--- config.mk ---
export PLATFORM = asap7
export DESIGN_NAME = rs_18_16_encoder_flat
export DESIGN_NICKNAME = d
export VERILOG_FILES = /design/src/rtl/rs_18_16_encoder_pkg.sv /design/src/rtl/rs_18_16_encoder_if.sv /design/src/rtl/rs_18_16_lfsr.sv /design/src/rtl/rs_18_16_encoder.sv /design/src/flat_wrapper.sv
export SDC_FILE = /design/constraint.sdc
export NUM_CORES = 1
export LEC_CHECK = 0
export BUFFER_PORTS_ARGS = -buffer_cell BUFx3_ASAP7_75t_R
export CAP_MARGIN = 30
export CORE_MARGIN = 2
export CORE_UTILIZATION = 61
export CORNER = BC
export CTS_BUF_LIST = BUFx4_ASAP7_75t_R BUFx8_ASAP7_75t_R
export DETAILED_ROUTE_END_ITERATION = 8
export PLACE_DENSITY = 0.9
export SLEW_MARGIN = 20
export SYNTH_ARGS = -nofsm -noshare
export SYNTH_HDL_FRONTEND = slang
export SYNTH_HIERARCHICAL = 1
export SYNTH_MINIMUM_KEEP_SIZE = 0
export SYNTH_SLANG_ARGS = --single-unit
--- constraint.sdc ---
# times in ps, capacitances in fF
create_clock -name clk -period 200 [get_ports clk]
set_input_delay 20 -clock clk [delete_from_list [all_inputs] [get_ports clk]]
set_output_delay 20 -clock clk [all_outputs]
set_load 2 [all_outputs]
--- src/rtl/rs_18_16_encoder_pkg.sv ---
// Shared RS(18,16) definitions over GF(2^8): field constants, generator taps,
// encoder state encoding and constant-coefficient field multiply.
package rs_18_16_pkg;

  localparam int SYMBOL_WIDTH = 8;
  localparam int K            = 16;
  localparam int N            = 18;

  localparam logic [8:0] FIELD_POLY = 9'h11D;
  localparam logic [7:0] G1         = 8'h06;
  localparam logic [7:0] G0         = 8'h08;

  typedef enum logic [1:0] {
    DATA   = 2'd0,
    PAR_HI = 2'd1,
    PAR_LO = 2'd2
  } state_t;

  // With a constant multiplier the loop folds to a fixed XOR network.
  function automatic logic [SYMBOL_WIDTH-1:0] gf_mul_const(
    input logic [SYMBOL_WIDTH-1:0] symbol,
    input logic [SYMBOL_WIDTH-1:0] constant
  );
    logic [SYMBOL_WIDTH-1:0] acc;
    logic [SYMBOL_WIDTH-1:0] pwr;
    acc = '0;
    pwr = symbol;
    for (int i = 0; i < SYMBOL_WIDTH; i++) begin
      if (constant[i]) acc = acc ^ pwr;
      pwr = {pwr[SYMBOL_WIDTH-2:0], 1'b0} ^ (pwr[SYMBOL_WIDTH-1] ? FIELD_POLY[SYMBOL_WIDTH-1:0] : '0);
    end
    return acc;
  endfunction

endpackage

--- src/rtl/rs_18_16_encoder_if.sv ---
// Symbol stream bundle around the encoder: upstream valid/ready input and
// downstream valid/ready output with parity/last markers.
interface rs_18_16_encoder_if;
  import rs_18_16_pkg::*;

  logic                    in_valid;
  logic                    in_ready;
  logic [SYMBOL_WIDTH-1:0] in_symbol;
  logic                    out_valid;
  logic                    out_ready;
  logic [SYMBOL_WIDTH-1:0] out_symbol;
  logic                    out_parity;
  logic                    out_last;

  modport slave (
    input  in_valid, in_symbol, out_ready,
    output in_ready, out_valid, out_symbol, out_parity, out_last
  );

  modport master (
    output in_valid, in_symbol, out_ready,
    input  in_ready, out_valid, out_symbol, out_parity, out_last
  );

endinterface

--- src/rtl/rs_18_16_lfsr.sv ---
// Two-register parity LFSR dividing the message by g(x) = x^2 + G1*x + G0.
module rs_18_16_lfsr
  import rs_18_16_pkg::*;
(
  input  logic                    clk,
  input  logic                    rst,
  input  logic                    shift,
  input  logic                    clear,
  input  logic [SYMBOL_WIDTH-1:0] d,
  output logic [SYMBOL_WIDTH-1:0] r1,
  output logic [SYMBOL_WIDTH-1:0] r0
);

  logic [SYMBOL_WIDTH-1:0] fb;

  assign fb = d ^ r1;

  always_ff @(posedge clk) begin
    if (rst || clear) begin
      r1 <= '0;
      r0 <= '0;
    end else if (shift) begin
      r1 <= r0 ^ gf_mul_const(fb, G1);
      r0 <= gf_mul_const(fb, G0);
    end
  end

endmodule

--- src/rtl/rs_18_16_encoder.sv ---
// Streaming systematic RS(18,16) encoder: 16 data symbols pass through,
// followed by the two LFSR parity symbols, behind a single output register.
module rs_18_16_encoder
  import rs_18_16_pkg::*;
(
  input  logic               clk,
  input  logic               rst,
  rs_18_16_encoder_if.slave  bus
);

  state_t                  state, state_nxt;
  logic [3:0]              cnt, cnt_nxt;
  logic                    slot_free;
  logic                    load;
  logic                    shift;
  logic                    clear;
  logic [SYMBOL_WIDTH-1:0] r1, r0;
  logic [SYMBOL_WIDTH-1:0] sym_nxt;
  logic                    par_nxt, last_nxt;
  logic                    vld_p1;
  logic [SYMBOL_WIDTH-1:0] sym_p1;
  logic                    par_p1, last_p1;

  assign slot_free = !vld_p1 || bus.out_ready;

  rs_18_16_lfsr u_lfsr (
    .clk   (clk),
    .rst   (rst),
    .shift (shift),
    .clear (clear),
    .d     (bus.in_symbol),
    .r1    (r1),
    .r0    (r0)
  );

  always_ff @(posedge clk) begin
    if (rst) begin
      state <= DATA;
      cnt   <= '0;
    end else begin
      state <= state_nxt;
      cnt   <= cnt_nxt;
    end
  end

  always_comb begin
    state_nxt    = state;
    cnt_nxt      = cnt;
    load         = 1'b0;
    shift        = 1'b0;
    clear        = 1'b0;
    sym_nxt      = sym_p1;
    par_nxt      = par_p1;
    last_nxt     = last_p1;
    bus.in_ready = 1'b0;
    unique case (state)
      DATA: begin
        bus.in_ready = slot_free;
        if (bus.in_valid && slot_free) begin
          load     = 1'b1;
          shift    = 1'b1;
          sym_nxt  = bus.in_symbol;
          par_nxt  = 1'b0;
          last_nxt = 1'b0;
          cnt_nxt  = cnt + 4'd1;
          if (cnt == 4'(K - 1)) state_nxt = PAR_HI;
        end
      end
      PAR_HI: begin
        if (slot_free) begin
          load      = 1'b1;
          sym_nxt   = r1;
          par_nxt   = 1'b1;
          last_nxt  = 1'b0;
          state_nxt = PAR_LO;
        end
      end
      PAR_LO: begin
        // Clearing here lets the next block's first symbol shift into a clean LFSR.
        if (slot_free) begin
          load      = 1'b1;
          clear     = 1'b1;
          sym_nxt   = r0;
          par_nxt   = 1'b1;
          last_nxt  = 1'b1;
          state_nxt = DATA;
        end
      end
      default: state_nxt = DATA;
    endcase
  end

  // Output stage p1
  always_ff @(posedge clk) begin
    if (rst) begin
      vld_p1  <= 1'b0;
      sym_p1  <= '0;
      par_p1  <= 1'b0;
      last_p1 <= 1'b0;
    end else if (load) begin
      vld_p1  <= 1'b1;
      sym_p1  <= sym_nxt;
      par_p1  <= par_nxt;
      last_p1 <= last_nxt;
    end else if (bus.out_ready) begin
      vld_p1  <= 1'b0;
    end
  end

  assign bus.out_valid  = vld_p1;
  assign bus.out_symbol = sym_p1;
  assign bus.out_parity = par_p1;
  assign bus.out_last   = last_p1;

endmodule

--- src/flat_wrapper.sv ---
// flat-port wrapper written by rule: the top's interface ports become plain ports
module rs_18_16_encoder_flat import rs_18_16_pkg::*;
  (clk, rst, bus_in_valid, bus_in_symbol, bus_out_ready, bus_in_ready, bus_out_valid, bus_out_symbol, bus_out_parity, bus_out_last);
  rs_18_16_encoder_if bus_i ();
  input  logic clk;
  input  logic rst;
  input wire logic [$bits(bus_i.in_valid)-1:0] bus_in_valid;
  input wire logic [$bits(bus_i.in_symbol)-1:0] bus_in_symbol;
  input wire logic [$bits(bus_i.out_ready)-1:0] bus_out_ready;
  output wire logic [$bits(bus_i.in_ready)-1:0] bus_in_ready;
  output wire logic [$bits(bus_i.out_valid)-1:0] bus_out_valid;
  output wire logic [$bits(bus_i.out_symbol)-1:0] bus_out_symbol;
  output wire logic [$bits(bus_i.out_parity)-1:0] bus_out_parity;
  output wire logic [$bits(bus_i.out_last)-1:0] bus_out_last;
  assign bus_i.in_valid = bus_in_valid;
  assign bus_i.in_symbol = bus_in_symbol;
  assign bus_i.out_ready = bus_out_ready;
  assign bus_in_ready = bus_i.in_ready;
  assign bus_out_valid = bus_i.out_valid;
  assign bus_out_symbol = bus_i.out_symbol;
  assign bus_out_parity = bus_i.out_parity;
  assign bus_out_last = bus_i.out_last;
  rs_18_16_encoder u_core (.clk(clk), .rst(rst), .bus(bus_i));
endmodule
# [Yosys cells after proc, flatten, opt, wreduce, memory -nomap -nowiden]
# Cells that the tools add are included.
[word_totals] register_bits=33 in_bits=12 output_inout_bits=12 wordCells=61
[classes] n_addsub=1 n_eq_ne=8 mux=25 n_bitwise=6 reduce_logical=13
[ops] op="$mux 8" n=3
[ops] op="$pmux 8 s3" n=1
[ops] op="$xor 8x5->8" n=3
[ops] op="$xor 8x8->8" n=3
[ops] op="$mux 5" n=3
[ops] op="$mux 1" n=10
[ops] op="$ne 2x1->1 const B" n=5
[ops] op="$mux 2" n=4
[ops] op="$reduce_and 4->1" n=2
[ops] op="$pmux 2 s3" n=1
[ops] op="$reduce_and 5->1" n=1
[ops] op="$add 4x1->4 const B" n=1
[ops] op="$eq 4x4->1 const B" n=1
[ops] op="$pmux 1 s2" n=2
[ops] op="$reduce_bool 2->1" n=2
[ops] op="$pmux 1 s3" n=1
[ops] op="$reduce_bool 3->1" n=1
[ops] op="$eq 2x1->1 const B" n=1
[ops] op="$eq 2x2->1 const B" n=1
[ops] op="$logic_not 2->1" n=1
[ops] op="$logic_or 1x1->1" n=2
[ops] op="$reduce_and 2->1" n=1
[ops] op="$reduce_or 2->1" n=1
[ops] op="$logic_and 1x1->1" n=1
[ops] op="$logic_not 1->1" n=1

# [Logic depth before layout (Yosys ltp)]
# Gate-level depths: netlist (run 1).
[depth] depth_word=7 ltp_mapped=7 ltp_nobuf=5

# [By module]
# Netlist (run 1), hierarchy kept.
[modules_own_cells] module="rs_18_16_encoder" instances=1 cells_per_inst=132 area_per_inst_um2=15.644
[modules_own_cells] module="rs_18_16_lfsr" instances=1 cells_per_inst=102 area_per_inst_um2=14.332

# [Least setup slack after synthesis (run 1)]
# OpenSTA, ideal clock, no wires.
[synth_path] kind="register to register" start="reg u_core.state[1]" end="reg u_core.u_lfsr.r1[6]" arrival_time_ps=177.6 slack_ps=12.3 path_stages_with_launch=8 path_buffers=2 cell_sequence="DFFHQNx1 > OA211x2 > BUFx6f > AND2x4 > INVx1 > BUFx2 > NAND2x1 > OA211x2"
[synth_between] elab_cells_between_ends=5
[synth_lines] item="from (decl)" line="rs_18_16_encoder.sv:11" text="state_t state, state_nxt;"
[synth_lines] item="from (signal assigned)" line="rs_18_16_encoder.sv:41" text="state <= state_nxt;"
[synth_lines] item="$logic_not 2->1" line="rs_18_16_encoder.sv:56" text="unique case (state)"
[synth_lines] item="$mux 1" line="rs_18_16_encoder.sv:56"
[synth_lines] item="via u_core.shift" line="rs_18_16_encoder.sv:15" text="logic shift;"
[synth_lines] item="to (signal assigned)" line="rs_18_16_lfsr.sv:23" text="r1 <= r0 ^ gf_mul_const(fb, G1);"
[synth_lines] item="to (decl)" line="rs_18_16_lfsr.sv:10" text="output logic [SYMBOL_WIDTH-1:0] r1,"
# The timed path passes the listed nets, and every way through them passes these cells.
# A chain may end at the register's enable or synchronous reset.

# [Final worst setup path (run 1)]
[layout_path] start="reg u_core.u_lfsr.r1[7]" end="reg u_core.u_lfsr.r1[2]"
[layout_between] elab_chain_len=5
[layout_rtl] item="$xor 8x8->8" line="rs_18_16_lfsr.sv:16" text="assign fb = d ^ r1;"
[layout_rtl] item="$mux 5" line="rs_18_16_encoder_pkg.sv:30" text="pwr = {pwr[SYMBOL_WIDTH-2:0], 1'b0} ^ (pwr[SYMBOL_WIDTH-1] ? FIELD_POLY[SYMBOL_WIDTH-1:0] : '0);"
[layout_rtl] item="$xor 8x5->8" line="rs_18_16_encoder_pkg.sv:30"
[layout_rtl] item="$xor 8x8->8" line="rs_18_16_encoder_pkg.sv:29" text="if (constant[i]) acc = acc ^ pwr;"
[layout_rtl] item="$xor 8x8->8" line="rs_18_16_lfsr.sv:23"
# Every way passes these cells.

==> qor.yml, run 1 <==
post_drt_wl_per_cell_um: 1.592
rr_worst_depth: 5
root_buffer: "BUFx4"
grt_max_degree: 31
route.m3.wl_um: 226
rows: 25
critical-path-top-delay-family: "XOR/XNOR gates"
drt_first_pass_iters: 2
vdd_ir_drop_max_uv: 6682
hpwl_um: 383
regToRegSetupSlack_ps: 16
synth_top_area_share_pct: 32.10
drive_gt1_share_pct: 42.53
maxCapViolations: 0
clock_latency_ps: 41
gp_congestion: 0.5431
cp.required_ps: 235
critPathMostFrequentCell: "XNOR2x1"
synth_nets: 246
setup_viol: 0
end_kind: "register"
tns_ps: 0
nets: 272
clock_skew_ps: 2.235
r2r_end: "u_core/u_lfsr/r1[2]"
first_iter_violations: 74
worst_pin_slew_ps: 67.81
power.density_nw_per_um2: 28510
ant_nets: 0
clk_pin_slew_ps: 16
cts.path.max_buffers: 2
drc: 0
max_stage_delay_ps: 47
cp_slowest_cell: "DFFHQNx1"
clock.fmax_mhz: 5445
arrival_ps: 218
grt-ovfl-total: 0
yosysWarningCount: 34
path_cells: "XNOR2x1, XNOR2x1, XNOR2x1, XNOR2x1, OA211x2"
min_path_type: "primary input to register"
start_util_pct: 64.25
grtUsageTotal_pct: 5.095
synth_fa_ha_area_share_pct: 0
vias: 1937
rr_startpoint: "u_core/u_lfsr/r1[7]"
period_needed_ps: 183.6
slew_violations: 0
cp.buffers_inverters: 0
avgSynthCellArea_um2: 0.1281
relSlewSlack_pct: 78.81
cts_sinks: 33
final_cell_mix: "43 x INVx1, 33 x DFFHQNx1, 25 x OA211x2"
yosysSeqAreaShare_pct: 32.10
utilization_pct: 72.94
hold_path.startpoint: "bus_in_valid"
synth-seq-cells: 33
ys_types: 30
die_y_um: 11.01
wl_um: 495
synthToLayoutAreaGrowth_pct: 13.52
design.die.area_um2: 121.2
leakage_uw: 0.02282
synth-simple-area-share_pct: 15.95
rsz0062_at_grt: "no"
status: "finished, final reports clean"
synth_comb_area_leader: "compound AO/OA/AOI/OAI gates"
period_share_pct: 91.82
dieWidth_um: 11.01
synthTopCellsByArea: "DFFHQNx1 32%, OA211x2 9.7%, XNOR2x2 8.6%, NAND2x1 6.4%, INVx1 6.3%"
io_pins: 24
syn_inst: 234
cts-buffers-inserted: 5
grt_pass1_vias: 1747
tritoncts: "done"
wl_m2_um: 194
postCtsSetupBuffers: 0
final_hold_viol_count: 0
crit_path_max_fanout: 5
viasPerCell: 6.228
synth_compound_area_share_pct: 24.17
ctsResizeCount: 0
grt_pass1_wl_um: 808
synth-xor-area-share_pct: 18.19
mostFrequentLayoutCell: "INVx1"
core-area_um2: 46.66
wl_m4_um: 45
crit_type: "register to register"
ctsHoldBuffers: 3
min_to: "u_core/bus.out_parity"
syn_area_um2: 29.98
diodes: 0
hold_depth: 3
port_buffers: 23
synth_top_area_cell: "DFFHQNx1"
cts.htree.levels: 2
startpoint_type: "register"
startpoint: "u_core/u_lfsr/r1[7]"
cell families after synthesis:
kind of cell / Yosys count
simple gates: 51
xor+xnor: 33
buf+inv: 54
compound gates: 63
flops: 33
flip-flops by register name, summed over array words and instances (netlist names):
register and count:
u_core/bus.out_last 1, u_core/bus.out_parity 1, u_core/bus.out_symbol 8, u_core/bus.out_valid 1, u_core/cnt 4, u_core/state 2
u_core/u_lfsr/r0 8, u_core/u_lfsr/r1 8
metal layers:
| layer | up-vias | GRT usage, % | part of all wire (%) |
|---|---|---|---|
| M4 | 16 | 1.936 | 9.1 |
| M5 | 0 | 2.496 | 5.5 |
| M6 | 0 | 0 | 0 |
| M2 | 1028 | 11.62 | 39 |
| M1 | 788 | - | - |
| M3 | 105 | 8.920 | 46 |
| M7 | - | 0 | 0 |
worst register-to-register path, stage delays in order (launching register included):
cell,delay [ps]
DFFHQNx1,47
XNOR2x1,33
XNOR2x1,33
XNOR2x1,26
XNOR2x1,18
OA211x2,21
final cells by class:
| class | instances | area, um^2 |
|---|---|---|
| multi-input cells | 147 | 17.48 |
| fillers | 223 | 12.63 |
| flip-flops and latches | 33 | 9.623 |
| repair buffers | 29 | 2.610 |
| inverters | 44 | 1.939 |
| well taps | 50 | 1.458 |
| clock buffers | 7 | 0.8602 |
| clock inverters | 1 | 0.05832 |
through the flow:
stage	instance area [um^2]	cells	power (uW)	hold slack, ps	setup slack (ps)
after CTS	34.03	311	971.3	8.102	16.71
after global routing	34.03	311	995.6	8.094	11.74
after floorplan	29.98	234	740.4	14.73	12.27
final	34.03	311	970.4	8.764	16.36
after global placement	32.89	300	776.9	30.64	14.27
after detailed placement	32.89	300	783.0	30.65	12.91
synthesized netlist by cell type:
library cell  number
AO21x1            11
XNOR2x1           10
OR2x6              1
OR3x1              1
XOR2x1             1
BUFx3              1
NOR2x1             5
BUFx4f             1
NAND2x2            1
OAI21x1            1
AND2x4             1
NAND2x1           22
OA21x2             5
AND2x2            11
OR2x2              3
XNOR2x2           16
DFFHQNx1          33
OA211x2           25
INVx2              1
INVx1             43
XOR2x2             6
AO22x2             2
BUFx2              6
AND3x1             3
AND4x2             1
NAND3x1            1
AOI21x1           11
OAI22x1            8
AND3x2             1
BUFx6f             2
how the worst max path moves through the flow:
stage	to	slack (ps)	cells past startpoint
floorplan	u_core/u_lfsr/r1[6]	12	7
global placement	u_core/u_lfsr/r1[2]	14	5
detailed placement	u_core/u_lfsr/r1[2]	13	5
CTS	u_core/u_lfsr/r1[3]	17	5
global route	u_core/u_lfsr/r1[3]	12	5
finish	u_core/u_lfsr/r1[2]	16	5
report_power, final:
group	leakage, uW	internal, uW	total, uW	switching (uW)
registers	0.00534	304	339	35.6
logic	0.0168	262	438	176
clock network	0.000718	106	193	87.4
No activity file was read; power rests on OpenSTA's default activity.
==> inputs of run 2 (changes only) <==
- CORE_UTILIZATION: 61 -> 55
- PLACE_DENSITY: 0.9 -> 0.83
==> run 2 against run 1 <==
  * Via count shrank 4.1%
  * Core utilization shrank 6.4 points
  * Non-clock buffer count is the same
  * Total power shrank 1.4%
  * Die area grew 6.9%
  * Maximum frequency grew 0.68%
  * Largest power group unchanged
==> qor.yml, run 2 (synthesis results as in run 1) <==
rr_worst_depth: 5
dp_slack_ps: 17.12
start_util_pct: 58.57
endpoint: "u_core/bus.out_symbol[1]"
clock_latency_ps: 41
io_pins: 24
grt-ovfl-total: 0
first_iter_violations: 59
utilization_pct: 66.52
cts_sinks: 33
maxCapViolations: 0
relSlewSlack_pct: 77.94
clock_skew_ps: 1.937
pwr-share-seq_pct: 35.5
power.density_nw_per_um2: 28090
regToRegSetupSlack_ps: 18
diodes: 0
rows: 26
dieWidth_um: 11.38
vdd_ir_drop_max_uv: 6450
tns_ps: 0
crit_path_max_fanout: 30
nets: 272
multi_input_area_um2: 17.48
cts.path.max_buffers: 2
period_needed_ps: 182.4
leakage_uw: 0.02278
port_buffers: 23
cts.htree.levels: 2
final_hold_viol_count: 0
postCtsSetupBuffers: 0
ff_latch_area_um2: 9.623
power_frac_comb_pct: 45.2
drc: 0
status: "finished, final reports clean"
mostFrequentLayoutCell: "INVx1"
wl_m2_um: 197
clock.fmax_mhz: 5483
p_int_uw: 662.2
die_y_um: 11.38
worst_pin_slew_ps: 70.58
tritoncts: "done"
crit_type: "register to register"
r2r_end: "u_core/bus.out_symbol[1]"
core-area_um2: 51.18
cp.required_ps: 228
period_share_pct: 91.20
wl_m4_um: 45
rr_startpoint: "u_core/state[0]"
drive_gt1_share_pct: 42.53
arrival_ps: 211
end_kind: "register"
ant_nets: 0
final_cell_mix: "43 x INVx1, 33 x DFFHQNx1, 25 x BUFx3, 25 x OA211x2, 22 x NAND2x1"
synthToLayoutAreaGrowth_pct: 13.57
startpoint: "u_core/state[0]"
drt_first_pass_iters: 4
root_buffer: "BUFx4"
cts-buffers-inserted: 5
vias: 1857
wl_um: 484
switching_power_uw: 294.2
viasPerCell: 5.933
slew_violations: 0
grt_max_degree: 31
clk_pin_slew_ps: 16
hpwl_um: 382.5
setup_viol: 0
gp_congestion: 0.5716
design.die.area_um2: 129.6
route.m3.wl_um: 218
switching_share_pct: 30.76
grt_pass1_vias: 1747
setup_ws_ps: 17.61
grt_pass1_wl_um: 796
clkPwrFrac_pct: 19.3
min_path_type: "primary input to register"
grtUsageTotal_pct: 4.833
startpoint_type: "register"
rsz0062_at_grt: "no"
post_drt_wl_per_cell_um: 1.546
n_fill_cell: 243
[run 2: power by group through the flow]
stage | sequential [uW] | combinational [uW] | clock [uW]
after global routing | 342 | 449 | 192
after global placement | 347 | 431 | 0
final | 340 | 432 | 184
after floorplan | 344 | 396 | 0
after CTS | 340 | 434 | 186
after detailed placement | 348 | 433 | 0
[run 2: critical path, cell delays in order (launching register included)]
cell      delay (ps)
DFFHQNx1          41
BUFx6f            24
OR2x2             22
OA211x2           31
OR2x2             33
OAI22x1           14
[run 2: area by class of cell]
type / count / share of cell area [%]
multi-input cells: 147 / 51.35
flip-flops and latches: 33 / 28.27
repair buffers: 29 / 7.709
inverters: 44 / 5.696
well taps: 52 / 4.454
clock buffers: 7 / 2.313
clock inverters: 1 / 0.2141
[run 2: worst min-delay path by stage]
stage,from,slack [ps],endpoint,depth (start not counted)
final,rst,2,u_core/bus.out_last,3
after global placement,rst,31,u_core/state[0],2
after global routing,rst,0.2,u_core/bus.out_last,3
after CTS,rst,0.3,u_core/bus.out_last,3
after floorplan,rst,15,u_core/state[0],1
after detailed placement,rst,31,u_core/state[0],2
[run 2: repair_timing]
item	4_1_cts	5_1_grt
gates resized for setup	0	0
hold endpoints to repair	2	0
hold buffers	2	0
[run 2: through the flow]
| stage | power, uW | cells | cell area [um^2] | hold slack, ps |
|---|---|---|---|---|
| final | 956.5 | 313 | 34.04 | 1.505 |
| after global routing | 983.9 | 313 | 34.04 | 0.2353 |
| after global placement | 778.6 | 303 | 33.04 | 30.68 |
| after floorplan | 740.4 | 234 | 29.98 | 14.73 |
| after CTS | 960.2 | 313 | 34.04 | 0.3150 |
| after detailed placement | 781.1 | 303 | 33.04 | 30.91 |
[run 2: routing by layer]
| metal | global-route usage (%) | share of wire (%) |
|---|---|---|
| M7 | 0 | 0 |
| M6 | 0 | 0 |
| M5 | 1.923 | 4.5 |
| M4 | 1.934 | 9.3 |
| M3 | 8.571 | 45 |
| M2 | 11.25 | 41 |
==> inputs of run 3 (changes only) <==
- PLACE_DENSITY: 0.83 -> not set
- PLACE_DENSITY_LB_ADDON: not set -> 0.25
==> run 3 against run 2 <==
  * First-iteration DRC count fell by 41%
  * Sequential share of layout area barely moved
  * Clock power about the same
  * Non-clock buffer count rose by 2
  * Final area increased by 0.13%
  * Wire length down 0.41%
  * Clock-buffer cell count stayed put
  * Critical path depth stayed put
  * Largest power group unchanged
==> qor.yml, run 3 (synthesis results as in run 1) <==
diodes: 0
clock_latency_ps: 41
worst_pin_slew_ps: 68.78
tns_ps: 0
postCtsSetupBuffers: 0
die_y_um: 11.38
grt-ovfl-total: 0
leakage_uw: 0.02276
synthToLayoutAreaGrowth_pct: 13.72
period_needed_ps: 182.4
tritoncts: "done"
end_kind: "register"
viasPerCell: 6.076
dieWidth_um: 11.38
clk_pin_slew_ps: 16
cts_sinks: 33
drt_first_pass_iters: 2
root_buffer: "BUFx4"
max_stage_delay_ps: 49
slew_violations: 0
io_pins: 24
first_iter_violations: 35
start_util_pct: 58.57
path_cells: "XNOR2x1, XNOR2x1, XNOR2x1, XNOR2x1, AO22x2"
relSlewSlack_pct: 78.51
period_share_pct: 91.18
clock.fmax_mhz: 5484
post_drt_wl_per_cell_um: 1.530
cts-buffers-inserted: 5
cp.required_ps: 234
rows: 26
ant_nets: 0
arrival_ps: 216
port_buffers: 23
rsz0062_at_grt: "no"
grt_pass1_wl_um: 795
grtUsageTotal_pct: 4.799
startpoint_type: "register"
design.die.area_um2: 129.6
cts.path.max_buffers: 2
wl_um: 482
vdd_ir_drop_max_uv: 4899
setup_viol: 0
power.density_nw_per_um2: 28090
maxCapViolations: 0
hpwl_um: 379.4
crit_path_max_fanout: 5
cp_slowest_cell: "DFFHQNx1"
gp_congestion: 0.5458
drive_gt1_share_pct: 42.97
final_hold_viol_count: 0
core-area_um2: 51.18
critPathMostFrequentCell: "XNOR2x1"
n_fill_cell: 299
clock_skew_ps: 2.336
status: "finished, final reports clean"
drc: 0
mostFrequentLayoutCell: "INVx1"
min_path_type: "primary input to register"
final_cell_mix: "43 x INVx1, 33 x DFFHQNx1, 28 x BUFx3"
grt_max_degree: 26
total_power_uw: 957.6
grt_pass1_vias: 1737
crit_type: "register to register"
vias: 1914
nets: 274
cts.htree.levels: 2
[run 3: cell types whose count changed in the layout (fill, tap and decap cells not counted)]
cell	previous run	this run
BUFx2	2	3
BUFx3	25	28
BUFx6f	2	0
[run 3: what timing repair did]
| item | CTS | global route |
|---|---|---|
| hold endpoints to repair | 2 | 0 |
| hold buffers | 3 | 0 |
| resized for setup | 0 | 0 |
[run 3: layout make-up]
type / count / area (um^2) / share of cell area, %
Clock buffer: 7 / 0.7873 / 2.310
Tap cell: 52 / 1.516 / 4.448
Clock inverter: 1 / 0.07290 / 0.2139
Timing Repair Buffer: 31 / 2.668 / 7.827
Inverter: 44 / 1.939 / 5.689
Multi-Input combinational cell: 147 / 17.48 / 51.28
Sequential cell: 33 / 9.623 / 28.23
[run 3: power by group]
part	switching, uW	internal [uW]	leakage, uW
clock network	87.6	96.5	0.000658
registers	35.5	304	0.00534
logic	173	262	0.0168
[run 3: worst paths after layout]
| kind | endpoint | cells past startpoint | slack, ps | start |
|---|---|---|---|---|
| setup reg to reg | u_core/u_lfsr/r1[4] | 5 | 18 | u_core/u_lfsr/r1[7] |
| hold reg to reg | u_core/bus.out_symbol[5] | 1 | 36 | u_core/bus.out_symbol[5] |
| hold / removal | u_core/bus.out_parity | 3 | 10 | bus_in_valid |
| setup / recovery | u_core/u_lfsr/r1[4] | 5 | 18 | u_core/u_lfsr/r1[7] |
[run 3: critical path: cells and delay by family (launching register included)]
family	cells	cell delay, ps
xor gates and xnor gates	4	107
DFF	1	49
AOI/OAI and AO/OA	1	17
[run 3: stage by stage]
stage / area [um^2] / setup slack, ps / util [%] / hold slack (ps) / cells
2_1_floorplan: 29.98 / 12.27 / - / 14.73 / 234
3_3_place_gp: 33.01 / 12.11 / 64.50 / 30.59 / 304
3_5_place_dp: 33.01 / 14.59 / 64.50 / 30.65 / 304
4_1_cts: 34.09 / 18.43 / 66.61 / 9.045 / 315
5_1_grt: 34.09 / 12.33 / 66.61 / 9.196 / 315
6_report: 34.09 / 17.64 / 66.61 / 10.18 / 315
[run 3: per-layer routing]
metal	vias up	track usage, %	routed length [um]
M7	-	0	0
M6	0	0	0
M5	0	1.597	16
M4	16	1.712	30
M3	85	8.596	216
M2	1020	11.52	219
M1	793	-	-
